--- src/rtl/pci_sync_fifo_param_if.sv ---
// Handshake and status bundle for the pci_clk-domain FIFO.
// master = the client driving requests, slave = the FIFO itself.
interface pci_sync_fifo_param_if #(
  parameter int DATA_WIDTH = 32,
  parameter int ADDR_BITS  = 4
);
  // Requests are single-cycle strobes sampled on the rising pci_clk edge;
  // acceptance is decided by the FIFO from full/empty/flush in that same
  // cycle. read_data_valid pulses for exactly one cycle, the cycle after
  // an accepted read.
  logic                  flush;
  logic                  write_capture_data;
  logic [DATA_WIDTH-1:0] write_data;
  logic                  read_enable;
  logic                  clear_err;
  logic [DATA_WIDTH-1:0] read_data;
  logic                  read_data_valid;
  logic                  full;
  logic                  empty;
  logic                  almost_full;
  logic                  almost_empty;
  logic [ADDR_BITS:0]    count;
  logic                  overflow_err;
  logic                  underflow_err;

  modport master (
    output flush, write_capture_data, write_data, read_enable, clear_err,
    input  read_data, read_data_valid, full, empty, almost_full,
           almost_empty, count, overflow_err, underflow_err
  );

  modport slave (
    input  flush, write_capture_data, write_data, read_enable, clear_err,
    output read_data, read_data_valid, full, empty, almost_full,
           almost_empty, count, overflow_err, underflow_err
  );
endinterface

--- src/rtl/pci_sync_fifo_param.sv ---
// Single-clock parametrised FIFO with explicit occupancy count, watermarks,
// sticky overflow/underflow flags, synchronous flush and registered read data.
module pci_sync_fifo_param #(
  parameter int DATA_WIDTH         = 32,
  parameter int ADDR_BITS          = 4,
  parameter int ALMOST_FULL_LEVEL  = 12,
  parameter int ALMOST_EMPTY_LEVEL = 2
) (
  input  logic                   pci_clk,
  input  logic                   async_reset,
  pci_sync_fifo_param_if.slave   bus
);
  localparam int DEPTH = 2 ** ADDR_BITS;
  localparam int CNT_W = ADDR_BITS + 1;
  localparam logic [ADDR_BITS-1:0] PTR_ONE = 1;
  localparam logic [CNT_W-1:0]     CNT_ONE = 1;
  localparam logic [CNT_W-1:0]     CNT_FULL = CNT_W'(DEPTH);
  localparam logic [CNT_W-1:0]     CNT_AF   = CNT_W'(ALMOST_FULL_LEVEL);
  localparam logic [CNT_W-1:0]     CNT_AE   = CNT_W'(ALMOST_EMPTY_LEVEL);

  logic [DATA_WIDTH-1:0] mem [DEPTH];

  logic [ADDR_BITS-1:0]  wptr_q, wptr_d;
  logic [ADDR_BITS-1:0]  rptr_q, rptr_d;
  logic [CNT_W-1:0]      count_q, count_d;
  logic [DATA_WIDTH-1:0] rdata_q, rdata_d;
  logic                  rvalid_q, rvalid_d;
  logic                  ovf_q, ovf_d;
  logic                  unf_q, unf_d;

  logic full, empty, wr_ok, rd_ok, ovf_set, unf_set;

  // Flags decode straight from the count so they can never disagree with it.
  assign full  = (count_q == CNT_FULL);
  assign empty = (count_q == '0);

  // A full FIFO still takes a write when a read frees a slot on the same edge.
  assign rd_ok   = bus.read_enable & ~bus.flush & ~empty;
  assign wr_ok   = bus.write_capture_data & ~bus.flush & (~full | rd_ok);
  assign ovf_set = bus.write_capture_data & full & ~rd_ok & ~bus.flush;
  assign unf_set = bus.read_enable & empty & ~bus.flush;

  always_comb begin
    wptr_d   = wptr_q;
    rptr_d   = rptr_q;
    count_d  = count_q;
    rdata_d  = rdata_q;
    rvalid_d = 1'b0;
    ovf_d    = ovf_set | (ovf_q & ~bus.clear_err);
    unf_d    = unf_set | (unf_q & ~bus.clear_err);

    if (bus.flush) begin
      wptr_d  = '0;
      rptr_d  = '0;
      count_d = '0;
    end else begin
      if (wr_ok) wptr_d = wptr_q + PTR_ONE;
      if (rd_ok) begin
        rptr_d   = rptr_q + PTR_ONE;
        rdata_d  = mem[rptr_q];
        rvalid_d = 1'b1;
      end
      case ({wr_ok, rd_ok})
        2'b10:   count_d = count_q + CNT_ONE;
        2'b01:   count_d = count_q - CNT_ONE;
        default: count_d = count_q;
      endcase
    end
  end

  always_ff @(posedge pci_clk or posedge async_reset) begin
    if (async_reset) begin
      wptr_q   <= '0;
      rptr_q   <= '0;
      count_q  <= '0;
      rdata_q  <= '0;
      rvalid_q <= 1'b0;
      ovf_q    <= 1'b0;
      unf_q    <= 1'b0;
    end else begin
      wptr_q   <= wptr_d;
      rptr_q   <= rptr_d;
      count_q  <= count_d;
      rdata_q  <= rdata_d;
      rvalid_q <= rvalid_d;
      ovf_q    <= ovf_d;
      unf_q    <= unf_d;
    end
  end

  // Storage carries no reset so it maps onto plain RAM.
  always_ff @(posedge pci_clk) begin
    if (wr_ok) mem[wptr_q] <= bus.write_data;
  end

  assign bus.read_data       = rdata_q;
  assign bus.read_data_valid = rvalid_q;
  assign bus.full            = full;
  assign bus.empty           = empty;
  assign bus.almost_full     = (count_q >= CNT_AF);
  assign bus.almost_empty    = (count_q <= CNT_AE);
  assign bus.count           = count_q;
  assign bus.overflow_err    = ovf_q;
  assign bus.underflow_err   = unf_q;
endmodule

--- src/flat_wrapper.sv ---
// flat-port wrapper written by rule: the top's interface ports become plain ports
module pci_sync_fifo_param_flat 
#(
  parameter int DATA_WIDTH         = 32,
  parameter int ADDR_BITS          = 4,
  parameter int ALMOST_FULL_LEVEL  = 12,
  parameter int ALMOST_EMPTY_LEVEL = 2
)
  (pci_clk, async_reset, bus_flush, bus_write_capture_data, bus_write_data, bus_read_enable, bus_clear_err, bus_read_data, bus_read_data_valid, bus_full, bus_empty, bus_almost_full, bus_almost_empty, bus_count, bus_overflow_err, bus_underflow_err);
  pci_sync_fifo_param_if #(.DATA_WIDTH(DATA_WIDTH), .ADDR_BITS(ADDR_BITS)) bus_i ();
  input  logic pci_clk;
  input  logic async_reset;
  input wire logic [$bits(bus_i.flush)-1:0] bus_flush;
  input wire logic [$bits(bus_i.write_capture_data)-1:0] bus_write_capture_data;
  input wire logic [$bits(bus_i.write_data)-1:0] bus_write_data;
  input wire logic [$bits(bus_i.read_enable)-1:0] bus_read_enable;
  input wire logic [$bits(bus_i.clear_err)-1:0] bus_clear_err;
  output wire logic [$bits(bus_i.read_data)-1:0] bus_read_data;
  output wire logic [$bits(bus_i.read_data_valid)-1:0] bus_read_data_valid;
  output wire logic [$bits(bus_i.full)-1:0] bus_full;
  output wire logic [$bits(bus_i.empty)-1:0] bus_empty;
  output wire logic [$bits(bus_i.almost_full)-1:0] bus_almost_full;
  output wire logic [$bits(bus_i.almost_empty)-1:0] bus_almost_empty;
  output wire logic [$bits(bus_i.count)-1:0] bus_count;
  output wire logic [$bits(bus_i.overflow_err)-1:0] bus_overflow_err;
  output wire logic [$bits(bus_i.underflow_err)-1:0] bus_underflow_err;
  assign bus_i.flush = bus_flush;
  assign bus_i.write_capture_data = bus_write_capture_data;
  assign bus_i.write_data = bus_write_data;
  assign bus_i.read_enable = bus_read_enable;
  assign bus_i.clear_err = bus_clear_err;
  assign bus_read_data = bus_i.read_data;
  assign bus_read_data_valid = bus_i.read_data_valid;
  assign bus_full = bus_i.full;
  assign bus_empty = bus_i.empty;
  assign bus_almost_full = bus_i.almost_full;
  assign bus_almost_empty = bus_i.almost_empty;
  assign bus_count = bus_i.count;
  assign bus_overflow_err = bus_i.overflow_err;
  assign bus_underflow_err = bus_i.underflow_err;
  pci_sync_fifo_param #(.DATA_WIDTH(DATA_WIDTH), .ADDR_BITS(ADDR_BITS), .ALMOST_FULL_LEVEL(ALMOST_FULL_LEVEL), .ALMOST_EMPTY_LEVEL(ALMOST_EMPTY_LEVEL)) u_core (.pci_clk(pci_clk), .async_reset(async_reset), .bus(bus_i));
endmodule
--- config.mk ---
export PLATFORM = asap7
export DESIGN_NAME = pci_sync_fifo_param_flat
export DESIGN_NICKNAME = d
export VERILOG_FILES = /design/src/rtl/pci_sync_fifo_param_if.sv /design/src/rtl/pci_sync_fifo_param.sv /design/src/flat_wrapper.sv
export SDC_FILE = /design/constraint.sdc
export NUM_CORES = 1
export LEC_CHECK = 0
export BUFFER_PORTS_ARGS = -buffer_cell BUFx3_ASAP7_75t_R
export CAP_MARGIN = 10
export CORE_MARGIN = 0.75
export CORE_UTILIZATION = 55
export CORNER = TC
export CTS_BUF_LIST = BUFx16f_ASAP7_75t_R
export DETAILED_ROUTE_END_ITERATION = 16
export PLACE_DENSITY = 0.76
export SLEW_MARGIN = 20
export SYNTH_ARGS = -nofsm -noshare
export SYNTH_HDL_FRONTEND = slang
export SYNTH_SLANG_ARGS = --single-unit
--- constraint.sdc ---
# times in ps, capacitances in fF
create_clock -name pci_clk -period 482 [get_ports pci_clk]
set_input_delay 24.1 -clock pci_clk [delete_from_list [all_inputs] [get_ports pci_clk]]
set_output_delay 24.1 -clock pci_clk [all_outputs]
set_load 1 [all_outputs]
# Yosys cells after proc, flatten, opt, wreduce, memory -nomap -nowiden
# Memory sizes are Yosys's and may differ from the RTL's. A register that Yosys moved wholly into a read port is not among the register bits.
# Index checks and enable logic that the tools add are counted.
# word_totals
mem_bits_rw	512
n_memories	1
input_bits	38
wordCells	50
regBits	16
output_inout_bits	44
# mem_list
memory	words	width	read_ports	rd_ports_with_merged_regs	write_ports	line_no	source
u_core.mem	16	32	1	1	1	pci_sync_fifo_param.sv:21	logic [DATA_WIDTH-1:0] mem [DEPTH];
# classes
bitwise	19
addsub	4
reduce_logical	5
n_eq_ne	3
mux	10
n_lt_le_gt_ge	2
# op_table
op	n
4-bit two-way mux	4
1-bit AND	11
5-bit case mux with 2 select lines	1
4-bit by 1-bit adder with 4-bit output (second input constant)	2
5-bit by 1-bit adder with 5-bit output (second input constant)	1
5-bit equality test (second input constant)	1
5-bit by 4-bit greater-or-equal comparator with 1-bit output (second input constant)	1
5-bit by 2-bit less-or-equal comparator with 1-bit output (second input constant)	1
5-bit zero test	1
5-bit two-way mux	1
1-bit inverter	5
5-bit by 1-bit subtractor with 5-bit output (second input constant)	1
1-bit two-way mux	4
2-bit nonzero test	2
1-bit OR	3
3-bit nonzero test	1
2-bit by 1-bit equality test with 1-bit output (second input constant)	1
2-bit equality test (second input constant)	1
2-bit AND reduction	1

# Logic depth before layout (Yosys ltp)
# Gate-level depths: netlist of the first run.
# logic_depth
ltp_word	8
ltp_mapped	12
ltp_nobuf	10

# Least setup slack after synthesis of the first run
# Ideal clock, no wire load.
# synth_timing
path_kind	reg-to-reg
start	register u_core.count_q[1] (netlist: u_core.bus.count[1])
end	register u_core.count_q[3] (netlist: u_core.bus.count[3])
n_path_buf	1
synth_period_minus_slack_ps	434.6
t_required_ps	473.3
slack_ps	47.4
setup_ps	8.7
path_stages_with_launch	11
arrival_ps	425.9
cell_sequence	DFFASRHQNx1 > AND5x2 > OR3x1 > INVx1 > BUFx2 > NAND2x1 > FAx1 > FAx1 > OR4x1 > OA211x2 > AO32x1
# synth_via
elab_chain_cells	8
word_cells_on_any_way	14
classes_between	add/sub (2); eq/ne (3); mux (2); bitwise (5); reduce/logical (2)
# synth_rtl
element	line_no	source
start: declaration	pci_sync_fifo_param.sv:25	logic [CNT_W-1:0] count_q, count_d;
start signal: assignment	pci_sync_fifo_param.sv:83	count_q <= count_d;
5-bit zero test *	pci_sync_fifo_param.sv:35	assign empty = (count_q == '0);
named net bus_empty	flat_wrapper.sv:21	output wire logic [$bits(bus_i.empty)-1:0] bus_empty;
1-bit inverter *	pci_sync_fifo_param.sv:38	assign rd_ok = bus.read_enable & ~bus.flush & ~empty;
1-bit AND *	pci_sync_fifo_param.sv:38	
1-bit OR	pci_sync_fifo_param.sv:39	assign wr_ok = bus.write_capture_data & ~bus.flush & (~full | rd_ok);
1-bit AND	pci_sync_fifo_param.sv:39	
2-bit by 1-bit equality test with 1-bit output / 2-bit equality test (equally long branches)	pci_sync_fifo_param.sv:63	case ({wr_ok, rd_ok})
5-bit case mux with 2 select lines	pci_sync_fifo_param.sv:63	
5-bit two-way mux	pci_sync_fifo_param.sv:52	if (bus.flush) begin
# The timed path passes the listed nets; every way through them passes the cells marked *.
# A chain may end at the register's enable or synchronous reset.

# Worst setup path after layout of the first run
# layout_timing
start	register u_core.count_q[3] (netlist: u_core.bus.count[3])
end	register u_core.count_q[3] (netlist: u_core.bus.count[3])
# layout_via
elab_chain_cells	8
word_cells_on_any_way	14
classes_between	add/sub (2); eq/ne (3); mux (2); bitwise (5); reduce/logical (2)
# layout_rtl
element	line_no
5-bit zero test	pci_sync_fifo_param.sv:35
1-bit inverter	pci_sync_fifo_param.sv:38
1-bit AND	pci_sync_fifo_param.sv:38
1-bit OR	pci_sync_fifo_param.sv:39
1-bit AND	pci_sync_fifo_param.sv:39
2-bit by 1-bit equality test with 1-bit output / 2-bit equality test (equally long branches)	pci_sync_fifo_param.sv:63
5-bit case mux with 2 select lines	pci_sync_fifo_param.sv:63
5-bit two-way mux	pci_sync_fifo_param.sv:52
# Parallel ways exist; a longest one is shown, timed or not.

==> results.sh, run 1 <==
export IMPL_outcome="finished, final reports clean"
export IMPL_busiest_layer="M2"
export IMPL_end_kind="flop"
export IMPL_fin_util=0.5750
export IMPL_final_nets=2775
export IMPL_crit_top_cell="FAx1"
export IMPL_ir_drop_v=0.006070
export IMPL_cp_arrival_ps=508
export IMPL_power_total_uw=4013
export IMPL_multi_input_area_um2=177.7
export IMPL_io_pins=82
export IMPL_r2r_end="u_core.bus.count[3]$_DFFE_PP0P_"
export IMPL_tns_ps=0
export IMPL_insertion_delay_ps=82
export IMPL_yosys_warnings=1
export IMPL_hpwl_um=4201
export IMPL_avgViaCountPerCell=8.197
export IMPL_drt_iter0_drc=547
export IMPL_worstPathBufferInverterCount=1
export IMPL_fin_ws_ps=51.78
export IMPL_regToRegSetupSlack_ps=52
export IMPL_skew_ps=8.709
export IMPL_diodes=0
export IMPL_die_y_um=27.64
export IMPL_rsz0062_at_grt="false"
export IMPL_grtUsageTotal=0.1202
export IMPL_synth_seq_cells=560
export IMPL_cts_root_buffer="BUFx16f"
export IMPL_leakagePower_uw=0.3565
export IMPL_layout_min_cycle_time_ps=430.2
export IMPL_ant_nets=0
export IMPL_num_rows=96
export IMPL_numPortBuffers=81
export IMPL_tritoncts="built"
export IMPL_cts_buffer_depth=3
export IMPL_cap_violations=0
export IMPL_area_growth_pct=3.638
export IMPL_wl_m2_um=3003
export IMPL_grt_overflow_total=0
export IMPL_seqCellArea_um2=167.5
export IMPL_pre_cts_ws_ps=58.93
export IMPL_htree_levels=1
export IMPL_cts_buffers=30
export IMPL_slowest_stage="DFFASRHQNx1"
export IMPL_post_route_period_util=0.8926
export IMPL_worst_pin_slew_ps=231.3
export IMPL_synthCells=2706
export IMPL_routed_wl_um=7740
export IMPL_vias=24591
export IMPL_finalSetupViolCount=0
export IMPL_wl_m3_um=3756
export IMPL_path_cells="AND5x2 -> OR3x1 -> INVx1 -> NAND2x1 -> FAx1 -> FAx1 -> OR4x1 -> OA211x2 -> AO32x1"
export IMPL_die_w_um=27.64
export IMPL_cp_max_fo=8
export IMPL_hold_viol=0
export IMPL_grt_start_max_net_pins=118
export IMPL_synth_flop_cell="DFFHQNx1"
export IMPL_grt_use_m2=0.3003
export IMPL_drc=0
export IMPL_critPathLaunchType="flop"
export IMPL_crit_required_ps=560
export IMPL_first_global_vias=22458
export IMPL_cts_sinks=560
export IMPL_final_layout_size_suffix_gt1_frac=0.3911
export IMPL_clkTransAtPathRegs_ps=18
export IMPL_route_m4_wl_um=847
export IMPL_avgSynthCellArea_um2=0.1389
export IMPL_core_area_um2=677.4
export IMPL_m4_usage=0.01883
export IMPL_p_per_area_nw_per_um2=10300
export IMPL_synth_area_um2=375.9
export IMPL_use_m3=0.2486
export IMPL_cts_resized=0
export IMPL_max_slew_margin_rel=0.2773
export IMPL_synth_async_reset_ratio=0.08571
export IMPL_fmax_mhz=2324
export IMPL_place_gp_congestion=0.5446
export IMPL_routedWlPerCell_um=2.580
export IMPL_reg2regPathDepth=9
export IMPL_ys_seq_area_frac=0.4456
export IMPL_cp_top_family="simple AND/OR/NAND/NOR gates"
export IMPL_hold_class="input port to async pin"
export IMPL_r2r_start="u_core.bus.count[3]$_DFFE_PP0P_"
export IMPL_dieArea_um2=764.1
export IMPL_grt_pass1_wl_um=12030
export IMPL_nFillCells=3337
export IMPL_slew_viol_final=0
export IMPL_start_util=0.5549
export IMPL_dr_pass1_iters=4
export IMPL_synth_cell_type_count=37
export IMPL_crit_type="flop to flop"
export IMPL_slowest_delay_ps=90
layout by cell type, fill, tap and decap left out:
cell type and count:
NAND2x1 606, AO221x1 63, INVx3 3, INVx2 13, AND2x2 115, OA211x2 116
AO222x2 5, TIEHIx1 48, BUFx3 101, OA31x2 2, CKINVDCx14 1, OR3x1 16
AO21x1 140, AOI221x1 1, FAx1 2, NOR2x1 7, BUFx16f 34, OR4x1 47
DFFHQNx1 512, AO32x1 5, AOI211x1 31, OAI22x1 1, BUFx6f 23, AND5x2 1
OA21x2 540, DFFASRHQNx1 48, OR2x2 32, OAI21x1 30, OA22x2 8, INVx4 1
AO31x2 1, XNOR2x2 3, NAND3x1 1, AOI21x1 1, INVx1 115, BUFx2 78
AND3x1 6, OA221x2 1, AND4x2 1
per-layer routing:
metal / share of wire / up-vias
M2: 0.39 / 13809
M5: 0.017 / 0
M4: 0.11 / 123
M6: 0 / 0
M7: 0 / -
M1: - / 9163
M3: 0.49 / 1496
where the power goes:
group | internal, µW | leakage (µW) | switching (µW) | total, µW
Combinational | 661 | 0.216 | 548 | 1210
Sequential | 1670 | 0.122 | 147 | 1820
Clock | 498 | 0.0187 | 485 | 983
Total | 2830 | 0.357 | 1180 | 4010
stage by stage:
stage | instance area (µm²) | hold slack (ps) | cells
after floorplan | 377.9 | 34.18 | 2753
after global placement | 371.4 | 51.97 | 2866
after global routing | 389.6 | 4.637 | 3000
after CTS | 389.6 | 0.7683 | 3000
final | 389.6 | 5.435 | 3000
after detailed placement | 371.4 | 52.67 | 2866
flip-flops by register name, summed over array words and instances, names as in the netlist:
name / count
u_core.bus.underflow_err: 1
u_core.bus.read_data_valid: 1
u_core.bus.overflow_err: 1
u_core.rptr_q: 4
u_core.bus.count: 5
u_core.mem: 512
u_core.bus.read_data: 32
u_core.wptr_q: 4
synth_stat cells (all sizes together), types with 2 or more instances:
cell type,n,share of area
NAND2,606,0.14
OA21,540,0.15
DFFHQN,512,0.40
BUF,252,0.069
AO21,140,0.033
OA211,116,0.036
AND2,115,0.027
INV,111,0.013
AO221,63,0.024
DFFASRHQN,48,0.048
OR4,47,0.013
OR2,32,0.0074
AOI211,31,0.014
OAI21,30,0.0093
OR3,16,0.0037
OA22,8,0.0031
NOR2,7,0.0016
AND3,6,0.0014
AO222,5,0.0023
AO32,5,0.0016
XNOR2,3,0.0013
FA,2,0.0011
OA31,2,0.0012
worst register-to-register path: cells and delay by family, from the launching register on:
kind	cells	stage delay (ps)
compound gates	2	67
buf+inv	1	17
fa+ha+maj	2	97
simple gates	4	156
flops	1	90
final cells by class:
class                      instances  area share
multi-input combinational       1782      0.4560
sequential                       560      0.4300
timing repair buffer             202     0.04589
clock buffer                      34     0.02799
tap                              241     0.01804
inverter                         111     0.01265
tie                               48    0.005389
clock inverter                    22    0.004042
logic make-up after synthesis:
logic type	Yosys count	share of synthesized area
AO/OA/AOI/OAI	945	0.2740
AND/OR/NAND/NOR	832	0.1963
flip-flops	560	0.4456
buffers and inverters	363	0.08165
XOR/XNOR	3	0.001280
adder cells (fa/ha/maj)	2	0.001086
other	1	0.0001164
how the worst max path moves through the flow:
stage | from | endpoint | cells past startpoint
2_1_floorplan | u_core.bus.count[1]$_DFFE_PP0P_ | u_core.bus.count[3]$_DFFE_PP0P_ | 10
5_1_grt | u_core.bus.count[3]$_DFFE_PP0P_ | u_core.bus.count[3]$_DFFE_PP0P_ | 9
4_1_cts | u_core.bus.count[3]$_DFFE_PP0P_ | u_core.bus.count[3]$_DFFE_PP0P_ | 9
3_3_place_gp | u_core.bus.count[3]$_DFFE_PP0P_ | u_core.bus.count[3]$_DFFE_PP0P_ | 9
3_5_place_dp | u_core.bus.count[3]$_DFFE_PP0P_ | u_core.bus.count[3]$_DFFE_PP0P_ | 9
6_report | u_core.bus.count[3]$_DFFE_PP0P_ | u_core.bus.count[3]$_DFFE_PP0P_ | 9
timing repair:
action                     4_1_cts  5_1_grt
hold buffers                    78        0
setup buffers                    0        0
setup endpoints to repair        0        0
hold endpoints to repair       569        0
No activity file was read; power rests on OpenSTA's default activity.
==> run 2, diff against run 1 <==
Settings changed: CORE_UTILIZATION 55 to 47, PLACE_DENSITY 0.76 to 0.67.
==> results.sh, run 2 (synthesis results as in run 1) <==
export IMPL_crit_required_ps=564
export IMPL_power_switching_uw=1178
export IMPL_post_cts_setup_buffers=0
export IMPL_fmax_mhz=2409
export IMPL_rsz0062_at_grt="false"
export IMPL_max_slew_margin_rel=0.2484
export IMPL_seqPwrFrac=0.453
export IMPL_final_nets=2778
export IMPL_clkPwrFrac=0.248
export IMPL_tns_ps=0
export IMPL_cts_buffer_depth=3
export IMPL_drc=0
export IMPL_die_w_um=29.78
export IMPL_sw_frac_of_total=0.2930
export IMPL_num_rows=104
export IMPL_layout_min_cycle_time_ps=415.1
export IMPL_insertion_delay_ps=86
export IMPL_grtUsageTotal=0.1067
export IMPL_numPortBuffers=81
export IMPL_path_cells="AND5x2 -> OR3x1 -> INVx1 -> NAND2x1 -> FAx1 -> FAx1 -> OR4x1 -> OA211x2 -> AO32x1"
export IMPL_routedWlPerCell_um=2.653
export IMPL_critPathLaunchType="flop"
export IMPL_final_cell_mix="NAND2x1, OA21x2, DFFHQNx1"
export IMPL_area_growth_pct=3.918
export IMPL_cp_max_fo=6
export IMPL_combPwrFrac=0.299
export IMPL_dieArea_um2=886.8
export IMPL_cts_root_buffer="BUFx16f"
export IMPL_p_per_area_nw_per_um2=10300
export IMPL_diodes=0
export IMPL_crit_type="flop to flop"
export IMPL_tritoncts="built"
export IMPL_post_route_period_util=0.8612
export IMPL_worst_pin_slew_ps=240.5
export IMPL_ir_drop_v=0.004914
export IMPL_grt_pass1_wl_um=12260
export IMPL_vias=24431
export IMPL_grt_overflow_total=0
export IMPL_finalSetupViolCount=0
export IMPL_largest_register_ffs=512
export IMPL_htree_levels=1
export IMPL_avgViaCountPerCell=8.082
export IMPL_dr_pass1_iters=4
export IMPL_slowest_delay_ps=84
export IMPL_routed_wl_um=8021
export IMPL_first_global_vias=22159
export IMPL_ant_nets=0
export IMPL_skew_ps=12.06
export IMPL_cts_buffers=30
export IMPL_cp_arrival_ps=497
export IMPL_slowest_stage="DFFASRHQNx1"
export IMPL_slew_viol_final=0
export IMPL_hold_class="input port to flop"
export IMPL_end_kind="flop"
export IMPL_hold_viol=0
export IMPL_crit_top_cell="FAx1"
export IMPL_final_common_cell="NAND2x1"
export IMPL_drt_iter0_drc=557
export IMPL_clkTransAtPathRegs_ps=18
export IMPL_io_pins=82
export IMPL_grt_start_max_net_pins=129
export IMPL_final_layout_size_suffix_gt1_frac=0.3928
export IMPL_core_area_um2=793.0
export IMPL_die_y_um=29.78
export IMPL_regMostFlops="u_core.mem"
export IMPL_internal_power_uw=2843
export IMPL_outcome="finished, final reports clean"
export IMPL_hpwl_um=4377
export IMPL_cts_sinks=560
export IMPL_leakagePower_uw=0.3575
export IMPL_power_total_uw=4022
export IMPL_start_util=0.4740
export IMPL_place_gp_congestion=0.5364
export IMPL_cap_violations=0
run 2: through the flow:
stage	std cells	hold WS [ps]	area [µm²]	utilization	setup slack, ps
2_1_floorplan	2753	34.18	377.9	-	47.44
3_3_place_gp	2889	52.19	372.2	0.4694	73.73
3_5_place_dp	2889	52.49	372.2	0.4694	68.53
4_1_cts	3023	0.05464	390.6	0.4926	66.41
5_1_grt	3023	3.329	390.6	0.4926	54.45
6_report	3023	5.284	390.6	0.4926	66.88
run 2: path summary, 6_finish.rpt:
kind                                                 startpoint                                    to  slack (ps)  depth (start not counted)
worst max-delay path            u_core.bus.count[2]$_DFFE_PP0P_       u_core.bus.count[3]$_DFFE_PP0P_          67                          9
worst min-delay path                     bus_write_capture_data       u_core.bus.count[3]$_DFFE_PP0P_           5                          4
worst max register to register  u_core.bus.count[2]$_DFFE_PP0P_       u_core.bus.count[3]$_DFFE_PP0P_          67                          9
worst min register to register      u_core.mem[4][28]$_DFFE_PP_           u_core.mem[4][28]$_DFFE_PP_          64                          2
max in group asynchronous                           async_reset  u_core.bus.read_data[21]$_DFFE_PP0P_         349                          5
min in group asynchronous                           async_reset          u_core.wptr_q[2]$_DFFE_PP0P_           9                          4
run 2: what timing repair did:
item / in CTS / in global routing
hold endpoints to repair: 550 / 0
hold buffers: 78 / 0
endpoints found under the setup margin: 0 / 0
gates resized for setup: 0 / 0
run 2: final cells by class:
cell class,count,area [µm²]
Sequential cell,560,167.5
Multi-Input combinational cell,1782,177.7
Inverter,111,4.928
Tie cell,48,2.100
Timing Repair Buffer,205,18.14
Clock inverter,21,1.458
Fill cell,3896,402.4
Clock buffer,35,11.23
Tap cell,261,7.611
run 2: power by group through the flow:
stage | clock [µW] | sequential (µW) | combinational, µW
5_1_grt | 1040 | 1830 | 1260
2_1_floorplan | 0 | 1840 | 1030
3_3_place_gp | 0 | 1860 | 1180
4_1_cts | 1010 | 1820 | 1210
6_report | 998 | 1820 | 1200
3_5_place_dp | 0 | 1870 | 1190
run 2: critical path: cells and delay by family (launching register included):
family | cells | cell delay [ps]
AND/OR/NAND/NOR | 4 | 150
adder cells (fa/ha/maj) | 2 | 93
flip-flops | 1 | 84
AO/OA/AOI/OAI | 2 | 66
buffers and inverters | 1 | 17
run 2: per-layer routing:
metal	vias up	wire [µm]	track usage
M7	-	0	0
M3	1269	3912	0.2211
M6	0	0	0
M4	102	724	0.01946
M2	13889	3285	0.2644
M5	2	98	0.01123
M1	9169	-	-
